<file path="src/rtl/grf_pkg.sv">
// Shared constants for the multi-port general register file with busy scoreboard.
package grf_pkg;
    localparam int DW_DEF   = 32;
    localparam int AW_DEF   = 5;
    localparam int REG_ZERO = 0;
    localparam int NREG     = 2 ** AW_DEF;
endpackage

</file>
<file path="src/rtl/grf_rd_port.sv">
// One combinational read port: optional write-to-read bypass plus busy lookup.
module grf_rd_port
    import grf_pkg::*;
#(
    parameter int DW     = DW_DEF,
    parameter int AW     = AW_DEF,
    parameter int BYPASS = 1
) (
    input  logic [AW-1:0]     addr,
    input  logic [DW-1:0]     regs [2**AW],
    input  logic [2**AW-1:0]  busy_vec,
    input  logic              we,
    input  logic [AW-1:0]     wa,
    input  logic [DW-1:0]     wd,
    output logic [DW-1:0]     data,
    output logic              busy
);

    always_comb begin
        data = regs[addr];
        busy = busy_vec[addr];
        if (BYPASS != 0 && we && wa == addr) begin
            data = wd;
            busy = 1'b0;
        end
        // Register 0 is hard-wired, independent of what storage holds.
        if (addr == AW'(REG_ZERO)) begin
            data = '0;
            busy = 1'b0;
        end
    end

endmodule

</file>
<file path="src/rtl/grf_mp.sv">
// General register file with NRD read ports, per-register busy scoreboard and busy count.
module grf_mp
    import grf_pkg::*;
#(
    parameter int DW     = DW_DEF,
    parameter int AW     = AW_DEF,
    parameter int NRD    = 2,
    parameter int BYPASS = 1
) (
    input  logic              clk,
    input  logic              reset,
    input  logic [NRD*AW-1:0] rd_addr,
    output logic [NRD*DW-1:0] rd_data,
    output logic [NRD-1:0]    rd_busy,
    input  logic              we,
    input  logic [AW-1:0]     wa,
    input  logic [DW-1:0]     wd,
    input  logic              iss_en,
    input  logic [AW-1:0]     iss_addr,
    input  logic              flush,
    output logic [AW:0]       busy_cnt
);

    localparam int NREGS = 2 ** AW;

    logic [DW-1:0]    regs [NREGS];
    logic [NREGS-1:0] busy;
    logic [NREGS-1:0] busy_nxt;

    function automatic logic [AW:0] popcnt(input logic [NREGS-1:0] v);
        logic [AW:0] cnt;
        cnt = '0;
        for (int i = 0; i < NREGS; i++) begin
            cnt = cnt + (AW+1)'(v[i]);
        end
        return cnt;
    endfunction

    // Issue is applied after write so a same-cycle new producer keeps the register busy.
    always_comb begin
        busy_nxt = busy;
        if (flush) begin
            busy_nxt = '0;
        end else begin
            if (we && wa != AW'(REG_ZERO)) begin
                busy_nxt[wa] = 1'b0;
            end
            if (iss_en && iss_addr != AW'(REG_ZERO)) begin
                busy_nxt[iss_addr] = 1'b1;
            end
        end
    end

    always_ff @(posedge clk) begin
        if (reset) begin
            busy     <= '0;
            busy_cnt <= '0;
            for (int i = 0; i < NREGS; i++) begin
                regs[i] <= '0;
            end
        end else begin
            busy     <= busy_nxt;
            busy_cnt <= popcnt(busy_nxt);
            if (we && wa != AW'(REG_ZERO)) begin
                regs[wa] <= wd;
            end
        end
    end

    for (genvar g = 0; g < NRD; g++) begin : g_rd
        grf_rd_port #(
            .DW     (DW),
            .AW     (AW),
            .BYPASS (BYPASS)
        ) u_rd (
            .addr     (rd_addr[g*AW +: AW]),
            .regs     (regs),
            .busy_vec (busy),
            .we       (we),
            .wa       (wa),
            .wd       (wd),
            .data     (rd_data[g*DW +: DW]),
            .busy     (rd_busy[g])
        );
    end

endmodule

</file>
<file path="config.mk">
export PLATFORM = asap7
export DESIGN_NAME = grf_mp
export DESIGN_NICKNAME = d
export VERILOG_FILES = /design/src/rtl/grf_pkg.sv /design/src/rtl/grf_rd_port.sv /design/src/rtl/grf_mp.sv
export SDC_FILE = /design/constraint.sdc
export NUM_CORES = 2
export LEC_CHECK = 0
export ABC_CLOCK_PERIOD_IN_PS = 2350
export BUFFER_PORTS_ARGS = -buffer_cell BUFx2_ASAP7_75t_R
export CAP_MARGIN = 0
export CORE_MARGIN = 2.5
export CORE_UTILIZATION = 65
export CORNER = TC
export DETAILED_ROUTE_END_ITERATION = 10
export GPL_TIMING_DRIVEN = 0
export PLACE_DENSITY = 0.81
export SKIP_CTS_REPAIR_TIMING = 1
export SLEW_MARGIN = 40
export SYNTH_ARGS = -nofsm -noshare
export SYNTH_HDL_FRONTEND = slang
export SYNTH_SLANG_ARGS = --single-unit
</file>
<file path="constraint.sdc">
# times in ps, capacitances in fF
create_clock -name clk -period 2350 [get_ports clk]
set_clock_uncertainty 15 [all_clocks]
set_input_delay 470 -clock clk [delete_from_list [all_inputs] [get_ports clk]]
set_output_delay 470 -clock clk [all_outputs]
set_load 10 [all_outputs]
</file>
<file path="asap7_excerpts/config.mk">
# From asap7/config.mk (excerpt)
# A value set with ?= is a default, which the design's own settings replace.
export DONT_USE_CELLS          = *x1p*_ASAP7* *xp*_ASAP7*
export DONT_USE_CELLS          += SDF* ICG*
export IO_PLACER_H             ?= M4
export IO_PLACER_V             ?= M5
export MIN_ROUTING_LAYER       ?= M2
export MIN_CLK_ROUTING_LAYER   ?= M4
export MAX_ROUTING_LAYER       ?= M7
</file>
<file path="asap7_excerpts/tech.lef">
# From asap7/lef/asap7_tech_1x_201209.lef (excerpt)
LAYER M1
  TYPE ROUTING ;
  DIRECTION VERTICAL ;
  PITCH 0.036 ;
  WIDTH 0.018 ;
END M1
LAYER M2
  TYPE ROUTING ;
  DIRECTION HORIZONTAL ;
  WIDTH 0.018 ;
  PITCH 0.045 0.036 ;
END M2
LAYER M3
  TYPE ROUTING ;
  DIRECTION VERTICAL ;
  PITCH 0.036 ;
  WIDTH 0.018 ;
END M3
LAYER M4
  TYPE ROUTING ;
  DIRECTION HORIZONTAL ;
  PITCH 0.048 ;
  WIDTH 0.024 ;
END M4
LAYER M5
  TYPE ROUTING ;
  DIRECTION VERTICAL ;
  PITCH 0.048 ;
  WIDTH 0.024 ;
END M5
LAYER M6
  TYPE ROUTING ;
  DIRECTION HORIZONTAL ;
  PITCH 0.064 ;
  WIDTH 0.032 ;
END M6
LAYER M7
  TYPE ROUTING ;
  DIRECTION VERTICAL ;
  PITCH 0.064 ;
  WIDTH 0.032 ;
  TYPE ROUTING ;
  DIRECTION VERTICAL ;
END M7
# From asap7/lef/asap7sc7p5t_28_R_1x_220121a.lef (excerpt)
SITE asap7sc7p5t
  CLASS CORE ;
  SIZE 0.054 BY 0.270 ;
END asap7sc7p5t
</file>
<file path="asap7_excerpts/setRC.tcl">
# From asap7/setRC.tcl (excerpt)
# Resistance in kohm and capacitance in fF, per um of wire. Final timing uses extracted values instead.
set_layer_rc -layer M2 -resistance 4.62311E-02 -capacitance 1.84542E-01
set_layer_rc -layer M3 -resistance 3.63251E-02 -capacitance 1.53955E-01
set_layer_rc -layer M4 -resistance 2.03083E-02 -capacitance 1.89434E-01
set_layer_rc -layer M5 -resistance 1.93005E-02 -capacitance 1.71593E-01
set_layer_rc -layer M6 -resistance 1.18619E-02 -capacitance 1.76146E-01
set_layer_rc -layer M7 -resistance 1.25311E-02 -capacitance 1.47030E-01
set_wire_rc -signal -resistance 3.23151E-02 -capacitance 1.73323E-01
set_wire_rc -clock -resistance 5.13971E-02 -capacitance 1.44549E-01
</file>
<file path="asap7_excerpts/cells.lib">
/* Excerpt of the cell library that the flow read, with its values unchanged. Cells: for some kinds
   of gate, the type with the most instances after synthesis. Some cells of the worst setup path
   after layout are included. Some of that path's arcs have their delay table, with only the index
   points near the path's slews and loads. Further tables are examples, with their first few index
   points only. All files have the units and conditions of the first. Everything else is left out.
   */
/* asap7/lib/NLDM/asap7sc7p5t_AO_RVT_TT_nldm_211120.lib.gz */
library (asap7sc7p5t_AO_RVT_TT_nldm_211120) {
  delay_model : table_lookup;
  capacitive_load_unit (1,ff);
  leakage_power_unit : "1pW";
  time_unit : "1ps";
  voltage_unit : "1V";
  nom_temperature : 25;
  nom_voltage : 0.7;
  operating_conditions (PVT_0P7V_25C) {
    process : 1;
    temperature : 25;
    voltage : 0.7;
  }
  lu_table_template (delay_template_7x7_x1) {
    variable_1 : input_net_transition;
    variable_2 : total_output_net_capacitance;
  }
  cell (AO21x1_ASAP7_75t_R) {
    area : 0.08748;
    leakage_power () {
      value : 121.333;
    }
    pin (Y) {
      direction : output;
      function : "(A1 * A2) + (B)";
      timing () {
        related_pin : "A1";
        timing_sense : positive_unate;
        timing_type : combinational;
        cell_fall (delay_template_7x7_x1) {
          index_1 ("5, 10, 20");
          index_2 ("2.88, 5.76");
          values ( \
            "27.9998, 37.6705", \
            "29.479, 39.152", \
            "32.7291, 42.4191" \
          );
        }
      }
    }
    pin (A1) {
      direction : input;
      capacitance : 0.556025;
    }
    pin (A2) {
      direction : input;
      capacitance : 0.57002;
    }
    pin (B) {
      direction : input;
      capacitance : 0.570737;
    }
  }
}
/* asap7/lib/NLDM/asap7sc7p5t_INVBUF_RVT_TT_nldm_220122.lib.gz */
library (asap7sc7p5t_INVBUF_RVT_TT_nldm_211120) {
  lu_table_template (delay_template_7x7_x1) {
    variable_1 : input_net_transition;
    variable_2 : total_output_net_capacitance;
  }
  cell (BUFx2_ASAP7_75t_R) {
    area : 0.0729;
    leakage_power () {
      value : 136.426;
    }
    pin (Y) {
      direction : output;
      function : "A";
      timing () {
        related_pin : "A";
        timing_sense : positive_unate;
        timing_type : combinational;
        cell_fall (delay_template_7x7_x1) {
          index_1 ("5, 10, 20, 40, 80, 160");
          index_2 ("5.76, 11.52, 23.04, 46.08");
          values ( \
            "26.7805, 36.4587, 55.2937, 92.8053", \
            "28.4881, 38.1668, 57.0363, 94.5265", \
            "32.0155, 41.7962, 60.6564, 98.2173", \
            "38.7057, 48.4234, 67.1997, 104.667", \
            "48.1008, 57.9234, 76.8625, 114.324", \
            "61.1634, 71.2342, 90.1515, 127.804" \
          );
        }
      }
    }
    pin (A) {
      direction : input;
      capacitance : 0.534279;
    }
  }
  cell (INVx1_ASAP7_75t_R) {
    area : 0.04374;
    pin (Y) {
      direction : output;
      function : "!A";
      timing () {
        related_pin : "A";
        timing_sense : negative_unate;
        timing_type : combinational;
        cell_fall (delay_template_7x7_x1) {
          index_1 ("40, 80");
          index_2 ("5.76, 11.52, 23.04");
          values ( \
            "35.049, 53.655, 90.7296", \
            "47.1425, 68.0362, 105.158" \
          );
        }
      }
    }
    pin (A) {
      direction : input;
      capacitance : 0.619928;
    }
  }
}
/* asap7/lib/NLDM/asap7sc7p5t_OA_RVT_TT_nldm_211120.lib.gz */
library (asap7sc7p5t_OA_RVT_TT_nldm_211120) {
  lu_table_template (delay_template_7x7_x1) {
    variable_1 : input_net_transition;
    variable_2 : total_output_net_capacitance;
  }
  power_lut_template (power_template_7x7_x1) {
    variable_1 : input_transition_time;
    variable_2 : total_output_net_capacitance;
  }
  cell (OA211x2_ASAP7_75t_R) {
    area : 0.11664;
    leakage_power () {
      value : 158.446;
    }
    pin (Y) {
      direction : output;
      function : "(A1 * B * C) + (A2 * B * C)";
      internal_power () {
        related_pin : "C";
        when : "(!A1 * A2 * B)";
        rise_power (power_template_7x7_x1) {
          index_1 ("5, 10, 20");
          index_2 ("1.44, 2.88");
          values ( \
            "0.182451, 0.188444", \
            "0.18054, 0.186668", \
            "0.179179, 0.184837" \
          );
        }
      }
    }
    pin (A1) {
      direction : input;
      capacitance : 0.488092;
    }
    pin (A2) {
      direction : input;
      capacitance : 0.516908;
    }
    pin (B) {
      direction : input;
      capacitance : 0.393812;
    }
    pin (C) {
      direction : input;
      capacitance : 0.404454;
    }
  }
  cell (OA21x2_ASAP7_75t_R) {
    area : 0.10206;
    pin (Y) {
      direction : output;
      function : "(A1 * B) + (A2 * B)";
      timing () {
        related_pin : "A2";
        timing_sense : positive_unate;
        timing_type : combinational;
        cell_fall (delay_template_7x7_x1) {
          index_1 ("20, 40");
          index_2 ("1.44, 2.88, 5.76");
          values ( \
            "28.2634, 31.7266, 37.4671", \
            "34.282, 37.7652, 43.53" \
          );
        }
      }
    }
    pin (A1) {
      direction : input;
      capacitance : 0.554684;
    }
    pin (A2) {
      direction : input;
      capacitance : 0.584891;
    }
    pin (B) {
      direction : input;
      capacitance : 0.572654;
    }
  }
}
/* asap7/lib/NLDM/asap7sc7p5t_SEQ_RVT_TT_nldm_220123.lib */
library (asap7sc7p5t_SEQ_RVT_TT_nldm_220123) {
  power_lut_template (passive_power_template_7x1) {
    variable_1 : input_transition_time;
  }
  cell (DFFHQNx1_ASAP7_75t_R) {
    area : 0.2916;
    leakage_power () {
      value : 229.737;
    }
    pin (QN) {
      direction : output;
      function : "IQN";
    }
    pin (CLK) {
      direction : input;
      capacitance : 0.474736;
      internal_power () {
        when : "(!D * !QN)";
        fall_power (passive_power_template_7x1) {
          index_1 ("5, 10");
          values ( \
            "0.573837, 0.570405" \
          );
        }
      }
    }
    pin (D) {
      direction : input;
      capacitance : 0.558822;
    }
    ff (IQN,IQNN) {
      clocked_on : "CLK";
      next_state : "!D";
    }
  }
}
/* asap7/lib/NLDM/asap7sc7p5t_SIMPLE_RVT_TT_nldm_211120.lib.gz */
library (asap7sc7p5t_SIMPLE_RVT_TT_nldm_211120) {
  lu_table_template (delay_template_7x7_x1) {
    variable_1 : input_net_transition;
    variable_2 : total_output_net_capacitance;
  }
  cell (NAND2x1_ASAP7_75t_R) {
    area : 0.08748;
    leakage_power () {
      value : 91.2355;
    }
    pin (Y) {
      direction : output;
      function : "(!A) + (!B)";
    }
    pin (A) {
      direction : input;
      capacitance : 0.990183;
    }
    pin (B) {
      direction : input;
      capacitance : 0.990331;
    }
  }
  cell (OR3x1_ASAP7_75t_R) {
    area : 0.08748;
    pin (Y) {
      direction : output;
      function : "(A) + (B) + (C)";
      timing () {
        related_pin : "A";
        timing_sense : positive_unate;
        timing_type : combinational;
        cell_fall (delay_template_7x7_x1) {
          index_1 ("40, 80, 160");
          index_2 ("0.72, 1.44");
          values ( \
            "35.1281, 38.7962", \
            "43.2963, 47.0516", \
            "55.0486, 59.0514" \
          );
        }
      }
    }
    pin (A) {
      direction : input;
      capacitance : 0.591509;
    }
    pin (B) {
      direction : input;
      capacitance : 0.553062;
    }
    pin (C) {
      direction : input;
      capacitance : 0.553348;
    }
  }
}
</file>
; Word-level counts from Yosys, hierarchy flattened
; Index checks and enable logic that the tools add are counted.
[word_totals]
reg_bits = 1062
wordCells = 123
out_inout_bits = 72
input_bits = 57
[classes]
n_addsub = 31
n_reduce_logical = 11
mux = 29
order_cmp = 10
eq_ne = 2
bitwise_logic = 6
[ops]
columns = cell, count
row1 = $bwmux 1024, 1
row2 = $mux 32, 13
row3 = $bmux 32 s5, 2
row4 = $demux 32 s5, 1
row5 = $add 6x1->6, 26
row6 = $and 32x32->32, 1
row7 = $not 32->32, 1
row8 = $or 32x32->32, 1
row9 = $lt 5x6->1 const B, 4
row10 = $ge 6x6->1 const B, 3
row11 = $not 5->6, 3
row12 = $bmux 1 s5, 2
row13 = $demux 1 s5, 2
row14 = $eq 5x5->1, 2
row15 = $ge 5x1->1 const B, 2
row16 = $logic_not 5->1, 2
row17 = $reduce_bool 5->1, 2
row18 = $mux 1, 8
row19 = $logic_and 1x1->1, 7
row20 = $add 5x1->6, 1
row21 = $lt 6x1->1 const B, 1
row22 = $add 4x1->5, 1
row23 = $add 3x1->4, 1
row24 = $add 2x1->3, 1
row25 = $add 1x1->2, 1

; Longest topological paths before layout
[depth]
word_depth = 42
depth_mapped = 25
mapped_depth_nobuf = 23

; Hierarchy
; A second synthesis with hierarchy kept.
[unflattened]
cells_unflattened = 8841
hier_area_um2 = 992.140
[modules_own_cells]
columns = module, cells_per_inst, area_per_inst_um2, instances, seq_area_each_um2
row1 = grf_mp, 4855, 614.022, 1, 300.348
row2 = grf_rd_port, 1993, 189.059, 2, 0.000

; Worst setup path after synthesis
; No wires, ideal clock.
[synth_path]
kind = input port to flip-flop
startpoint = in wa[4]
endpoint = reg busy_cnt[4]
n_path_buf = 2
setup_time_ps = 20.0
slack_ps = 1099.9
t_arrival_ps = 1215.1
required_time_ps = 2315.0
stages = 23
path_cell_list = INVx1 -> AND2x2 -> AND3x1 -> BUFx2 -> BUFx2 -> AO21x1 -> AO21x1 -> FAx1 -> FAx1 -> INVx1 -> FAx1 -> INVx1 -> FAx1 -> INVx1 -> FAx1 -> INVx1 -> FAx1 -> NOR2x1 -> FAx1 -> MAJx2 -> XOR2x2 -> AO32x1 -> OA31x2
[synth_via]
elab_chain_cells = 42
elab_cells_between_ends = 45
classes_between = add/sub: 31 / order compare: 2 / mux: 6 / bitwise: 3 / reduce/logical: 3
[synth_lines]
columns = element, line_no
row1 = from (decl), grf_mp.sv:16  ; input logic [AW-1:0] wa,
row2 = $lt 5x6->1 (implied by the code) or $ge 5x1->1 (tied branches), grf_mp.sv:46  ; busy_nxt[wa] = 1'b0;
row3 = $logic_and 1x1->1 (implied by the code), grf_mp.sv:46
row4 = $mux 1 (implied by the code), grf_mp.sv:46
row5 = $demux 1 s5, grf_mp.sv:46
row6 = $not 32->32 (no line), n/a
row7 = $and 32x32->32 (no line), n/a
row8 = $mux 32 *, grf_mp.sv:45  ; if (we && wa != AW'(REG_ZERO)) begin
row9 = $mux 32 *, grf_mp.sv:42  ; if (flush) begin
row10 = [... 2 more ...], n/a
row11 = $mux 32 *, grf_mp.sv:42
row12 = $add 1x1->2, grf_mp.sv:34  ; cnt = cnt + (AW+1)'(v[i]);
row13 = $add 2x1->3, grf_mp.sv:34
row14 = $add 3x1->4, grf_mp.sv:34
row15 = $add 4x1->5, grf_mp.sv:34
row16 = $add 5x1->6, grf_mp.sv:34
row17 = $add 6x1->6 (25 in a row), grf_mp.sv:34
row18 = $add 6x1->6 *, grf_mp.sv:34
row19 = to (signal assigned), grf_mp.sv:63  ; busy_cnt <= popcnt(busy_nxt);
row20 = to (decl), grf_mp.sv:21  ; output logic [AW:0] busy_cnt
; Mark *: on every way between the ends. The rest lies on a longest branch, timed or not. The select of a mux whose other input is x is not followed.
; A chain may end at the register's enable or synchronous reset.

; Worst setup path after layout
[layout_path]
startpoint = in rd_addr[7]
endpoint = out rd_data[48]
[layout_via]
elab_chain_cells = 6
elab_cells_between_ends = 9
classes_between = eq/ne: 1 / mux: 5 / bitwise: 1 / reduce/logical: 2
[layout_lines]
columns = element, line_no
row1 = from (decl), grf_mp.sv:12  ; input logic [NRD*AW-1:0] rd_addr,
row2 = $not 5->6 (implied by the code), grf_rd_port.sv:20  ; data = regs[addr];
row3 = $bmux 32 s5, grf_rd_port.sv:20
row4 = $mux 32 (implied by the code) (2 in a row), grf_rd_port.sv:20
row5 = $mux 32, grf_rd_port.sv:22  ; if (BYPASS != 0 && we && wa == addr) begin
row6 = $mux 32 *, grf_rd_port.sv:27  ; if (addr == AW'(REG_ZERO)) begin
row7 = to (decl), grf_mp.sv:13  ; output logic [NRD*DW-1:0] rd_data,
; Marks and branches as above.

; Cells and area after synthesis, for the excerpt's cell types
[synth_cells_by_type]
columns = cell_type, count, area_um2
row1 = OA211x2, 1920, 223.949
row2 = NAND2x1, 1294, 113.199
row3 = DFFHQNx1, 1030, 300.348
row4 = BUFx2, 821, 59.851
row5 = AO21x1, 744, 65.085
row6 = INVx1, 675, 29.524
row7 = OR3x1, 469, 41.028
row8 = OA21x2, 98, 10.002
row9 = other types (30), 743, 81.531
row10 = total, 7794, 924.518

; Worst setup path after layout, arc by arc
; With extracted wires. A load is pins plus wire; the timer also models wire resistance, so a delay can differ from the table's value at that load.
[layout_launch]
kind = input port to output port
input_arrival_ps = 470.0
[layout_arcs]
columns = cell_type, arc, edges, input_wire_delay_ps, in_slew_ps, output_load_fF, arc_delay_ps
row1 = BUFx2, A to Y, rise to rise, 0.1, 0.2, 11.30, 31.9
row2 = INVx1, A to Y, rise to fall, 7.1, 61.9, 10.69, 57.7
row3 = BUFx2, A to Y, fall to fall, 1.1, 85.9, 15.50, 61.8
row4 = BUFx2, A to Y, fall to fall, 9.1, 68.7, 20.07, 65.5
row5 = BUFx2, A to Y, fall to fall, 7.0, 82.7, 15.03, 61.2
row6 = OR3x1, A to Y, fall to fall, 7.6, 65.3, 0.58, 39.5
row7 = AO21x1, A1 to Y, fall to fall, 0.0, 12.1, 4.73, 35.9
row8 = AO32x1, A2 to Y, fall to fall, 1.1, 39.5, 4.59, 51.4
row9 = OA21x2, A2 to Y, fall to fall, 1.1, 39.3, 1.02, 33.0
row10 = BUFx2, A to Y, fall to fall, 0.2, 10.5, 10.39, 35.2
[layout_path_end]
t_arrival_ps = 979.5
required_time_ps = 1865.0
slack_ps = 885.5

==> flow_summary.yaml <==
die:
  die_area_mm2: 0.00182
  io_pins: 129
  rows: 138
  core_area_mm2: 0.00140
  die_h_um: 42.7
  start_util_pct: 65.9
  die_width_um: 42.7
global_route:
  grt_pass1_vias: 75995
  gr-usage-all-layers_pct: 30.6
  grt_pass1_wl_um: 62200
  grt_max_degree: 25
  gr-total-overflow: 0
timing:
  setup_viol: 0
  min_period_ps: 1465
  clock.fmax_ghz: 0.683
  tightest_slew_ps: 160
  final-hold-violation-count: 0
  maxSlewViolCount: 0
  final.period_utilization_pct: 62.3
  max_slew_margin_pct: 50.0
  setup_tns_ps: 0
  rsz0062_at_grt: "no"
finish:
  area_delta_synth_final_pct: 4.78
  drive_above_1_share_pct: 41.6
  diodes: 0
  stdcell_area_um2: 969
  nFillCells: 7815
  nets: 8049
  layoutNonFillerInstCount: 8361
  mostFrequentLayoutCells: "OA211x2 (1,920), NAND2x1 (1,294), DFFHQNx1 (1,030)"
  layout_commonest_cell: "OA211x2"
  seq_area_um2: 300
  multi_input_area_um2: 524
power_and_ir_drop:
  vdd.ir_drop.worst_v: 0.00122
  power_density_mw_per_mm2: 1270
  power_leakage_uw: 0.924
min_path:
  min_from: "busy[0]"
  min_to: "busy[0]"
  hold_depth: 1
  hold_class: "register to register"
drt:
  routed-via-count: 97540
  drt_wl_total_um: 49500
  drt_iter0_markers: 5525
  wl_m2_um: 9850
  wl_m3_um: 18000
  first_pass_iters: 5
  dr_wl_m4_um: 12500
  drtAntennaViolNets: 0
  routedWlPerCell_um: 5.92
  viasPerCell: 11.7
  drc: 0
setup_path:
  r2r_cells: 20
  path_max_fanout: 10
  start_kind: "input pin"
  worstPathRequired_ps: 1865
  end_kind: "output pin"
  worstSetupPathType: "input pin to output pin"
  crit_arrival_ps: 980
  rrSetupSlack_ps: 1552
  r2r_start: "busy[13]"
  worstReg2RegEnd: "busy_cnt[4]"
synthesis:
  syn_nets: 7874
  synth_fa_ha_area_share_pct: 0.565
  synth.distinct_cells: 38
  synth-seq-cells: 1030
  synth-compound-area-share_pct: 35.2
  syn_avg_cell_area_um2: 0.119
  synth-xor-area-share_pct: 0.260
  yosys_most_used_dff: "DFFHQNx1"
  synth_area_um2: 925
  yosysSeqAreaShare_pct: 32.5
  async_flop_share_pct: 0
  syn_inst: 7794
  synth-simple-area-share_pct: 20.7
  synth_comb_area_leader: "compound AO/OA/AOI/OAI gates"
  yosys_warnings: 1
placed_design:
  dp_hpwl_um: 37100
  gp_congestion: 0.908
  io_buffer_count: 117
  placed_area_um2: 943
  numPlacedInstances: 8257
cts:
  cts_buffers: 56
  h-tree-depth: 2
  cts_root_buf: "BUFx8"
  clk_path_buf_depth: 3
  clkSinkCount: 1030
  clk_pin_slew_ps: 16
  cts_tree: "built"
  clkLatencyLatePin_ps: 120
status:
  status: "complete, no violations"
job:
  maxCapViolations: 0
## registers in the layout, summed over array words and instances, names as in the netlist
register	cells
busy	32
busy_cnt	6
regs	992
## cell type report
type / instances / area share [%]
well taps: 346 / 1.04
clock buffers: 91 / 2.48
clock inverters: 13 / 0.155
plain buffers: 925 / 7.29
flip-flops and latches: 1030 / 31.0
inverters: 677 / 3.06
repair buffers: 117 / 0.880
multi-input cells: 5162 / 54.1
## power breakdown
group | internal (uW) | total (uW) | switching (uW)
sequential | 528 | 534 | 5.90
clock | 218 | 422 | 204
combinational | 91.5 | 276 | 184
## metrics by stage
step                      hold WS, ps  setup slack [ps]  util [%]  power, uW
after floorplan                  43.0              1100         -        727
after global placement           46.3               947      67.3        806
after detailed placement         49.9               946      67.3        808
after CTS                        50.4               944      69.1       1200
after global routing             52.8               923      69.1       1220
final                            49.3               885      69.1       1230
## kinds of logic after synthesis
logic type,Yosys count
xor gates and xnor gates,15
AOI/OAI and AO/OA,2953
DFF,1030
and+or+nand+nor,2167
adders and majority gates,27
buffers and inverters,1602
## how the worst max path moves through the flow
| stage | from | end | slack [ps] | cells past startpoint |
|---|---|---|---|---|
| 6_report | rd_addr[7] | rd_data[48] | 885 | 10 |
| 5_1_grt | rd_addr[7] | rd_data[56] | 923 | 10 |
| 4_1_cts | rd_addr[7] | rd_data[49] | 944 | 10 |
| 3_5_place_dp | rd_addr[7] | rd_data[49] | 946 | 10 |
| 3_3_place_gp | rd_addr[7] | rd_data[49] | 947 | 10 |
| 2_1_floorplan | wa[4] | busy_cnt[4] | 1100 | 23 |
## cells in the mapped netlist, drive strengths merged, types with 3 or more instances
cell type	number	area, um2
AND2	63	5.51
AND3	95	8.31
AND4	42	4.29
AND5	3	0.350
AO21	744	65.1
AO221	102	14.9
AO32	18	2.10
AOI21	5	0.583
AOI22	6	0.875
BUF	925	70.6
DFFHQN	1030	300
FA	23	4.69
INV	677	29.6
MAJ	4	0.525
NAND2	1294	113
NAND3	3	0.481
NOR2	106	9.27
NOR3	3	0.481
OA21	98	10.0
OA211	1920	224
OA22	7	1.02
OAI21	33	3.85
OAI22	16	2.33
OR2	78	6.82
OR3	469	41.0
OR4	7	0.714
OR5	4	0.467
XNOR2	12	1.92
XOR2	3	0.481
## routing by layer
metal	vias to the layer above	part of all wire, %	GRT usage, %
M1	27969	-	-
M2	46812	20	49.8
M3	15757	36	49.1
M4	5360	25	29.1
M5	1486	14	24.3
M6	156	3.6	2.98
M7	-	0.66	1.20
## worst max-delay path, cell delays in order
cell and delay (ps):
BUFx2 32, INVx1 58, BUFx2 62, BUFx2 66, BUFx2 61, OR3x1 40, AO21x1 36, AO32x1 51
OA21x2 33, BUFx2 35
(Power assumes the default switching activity.)
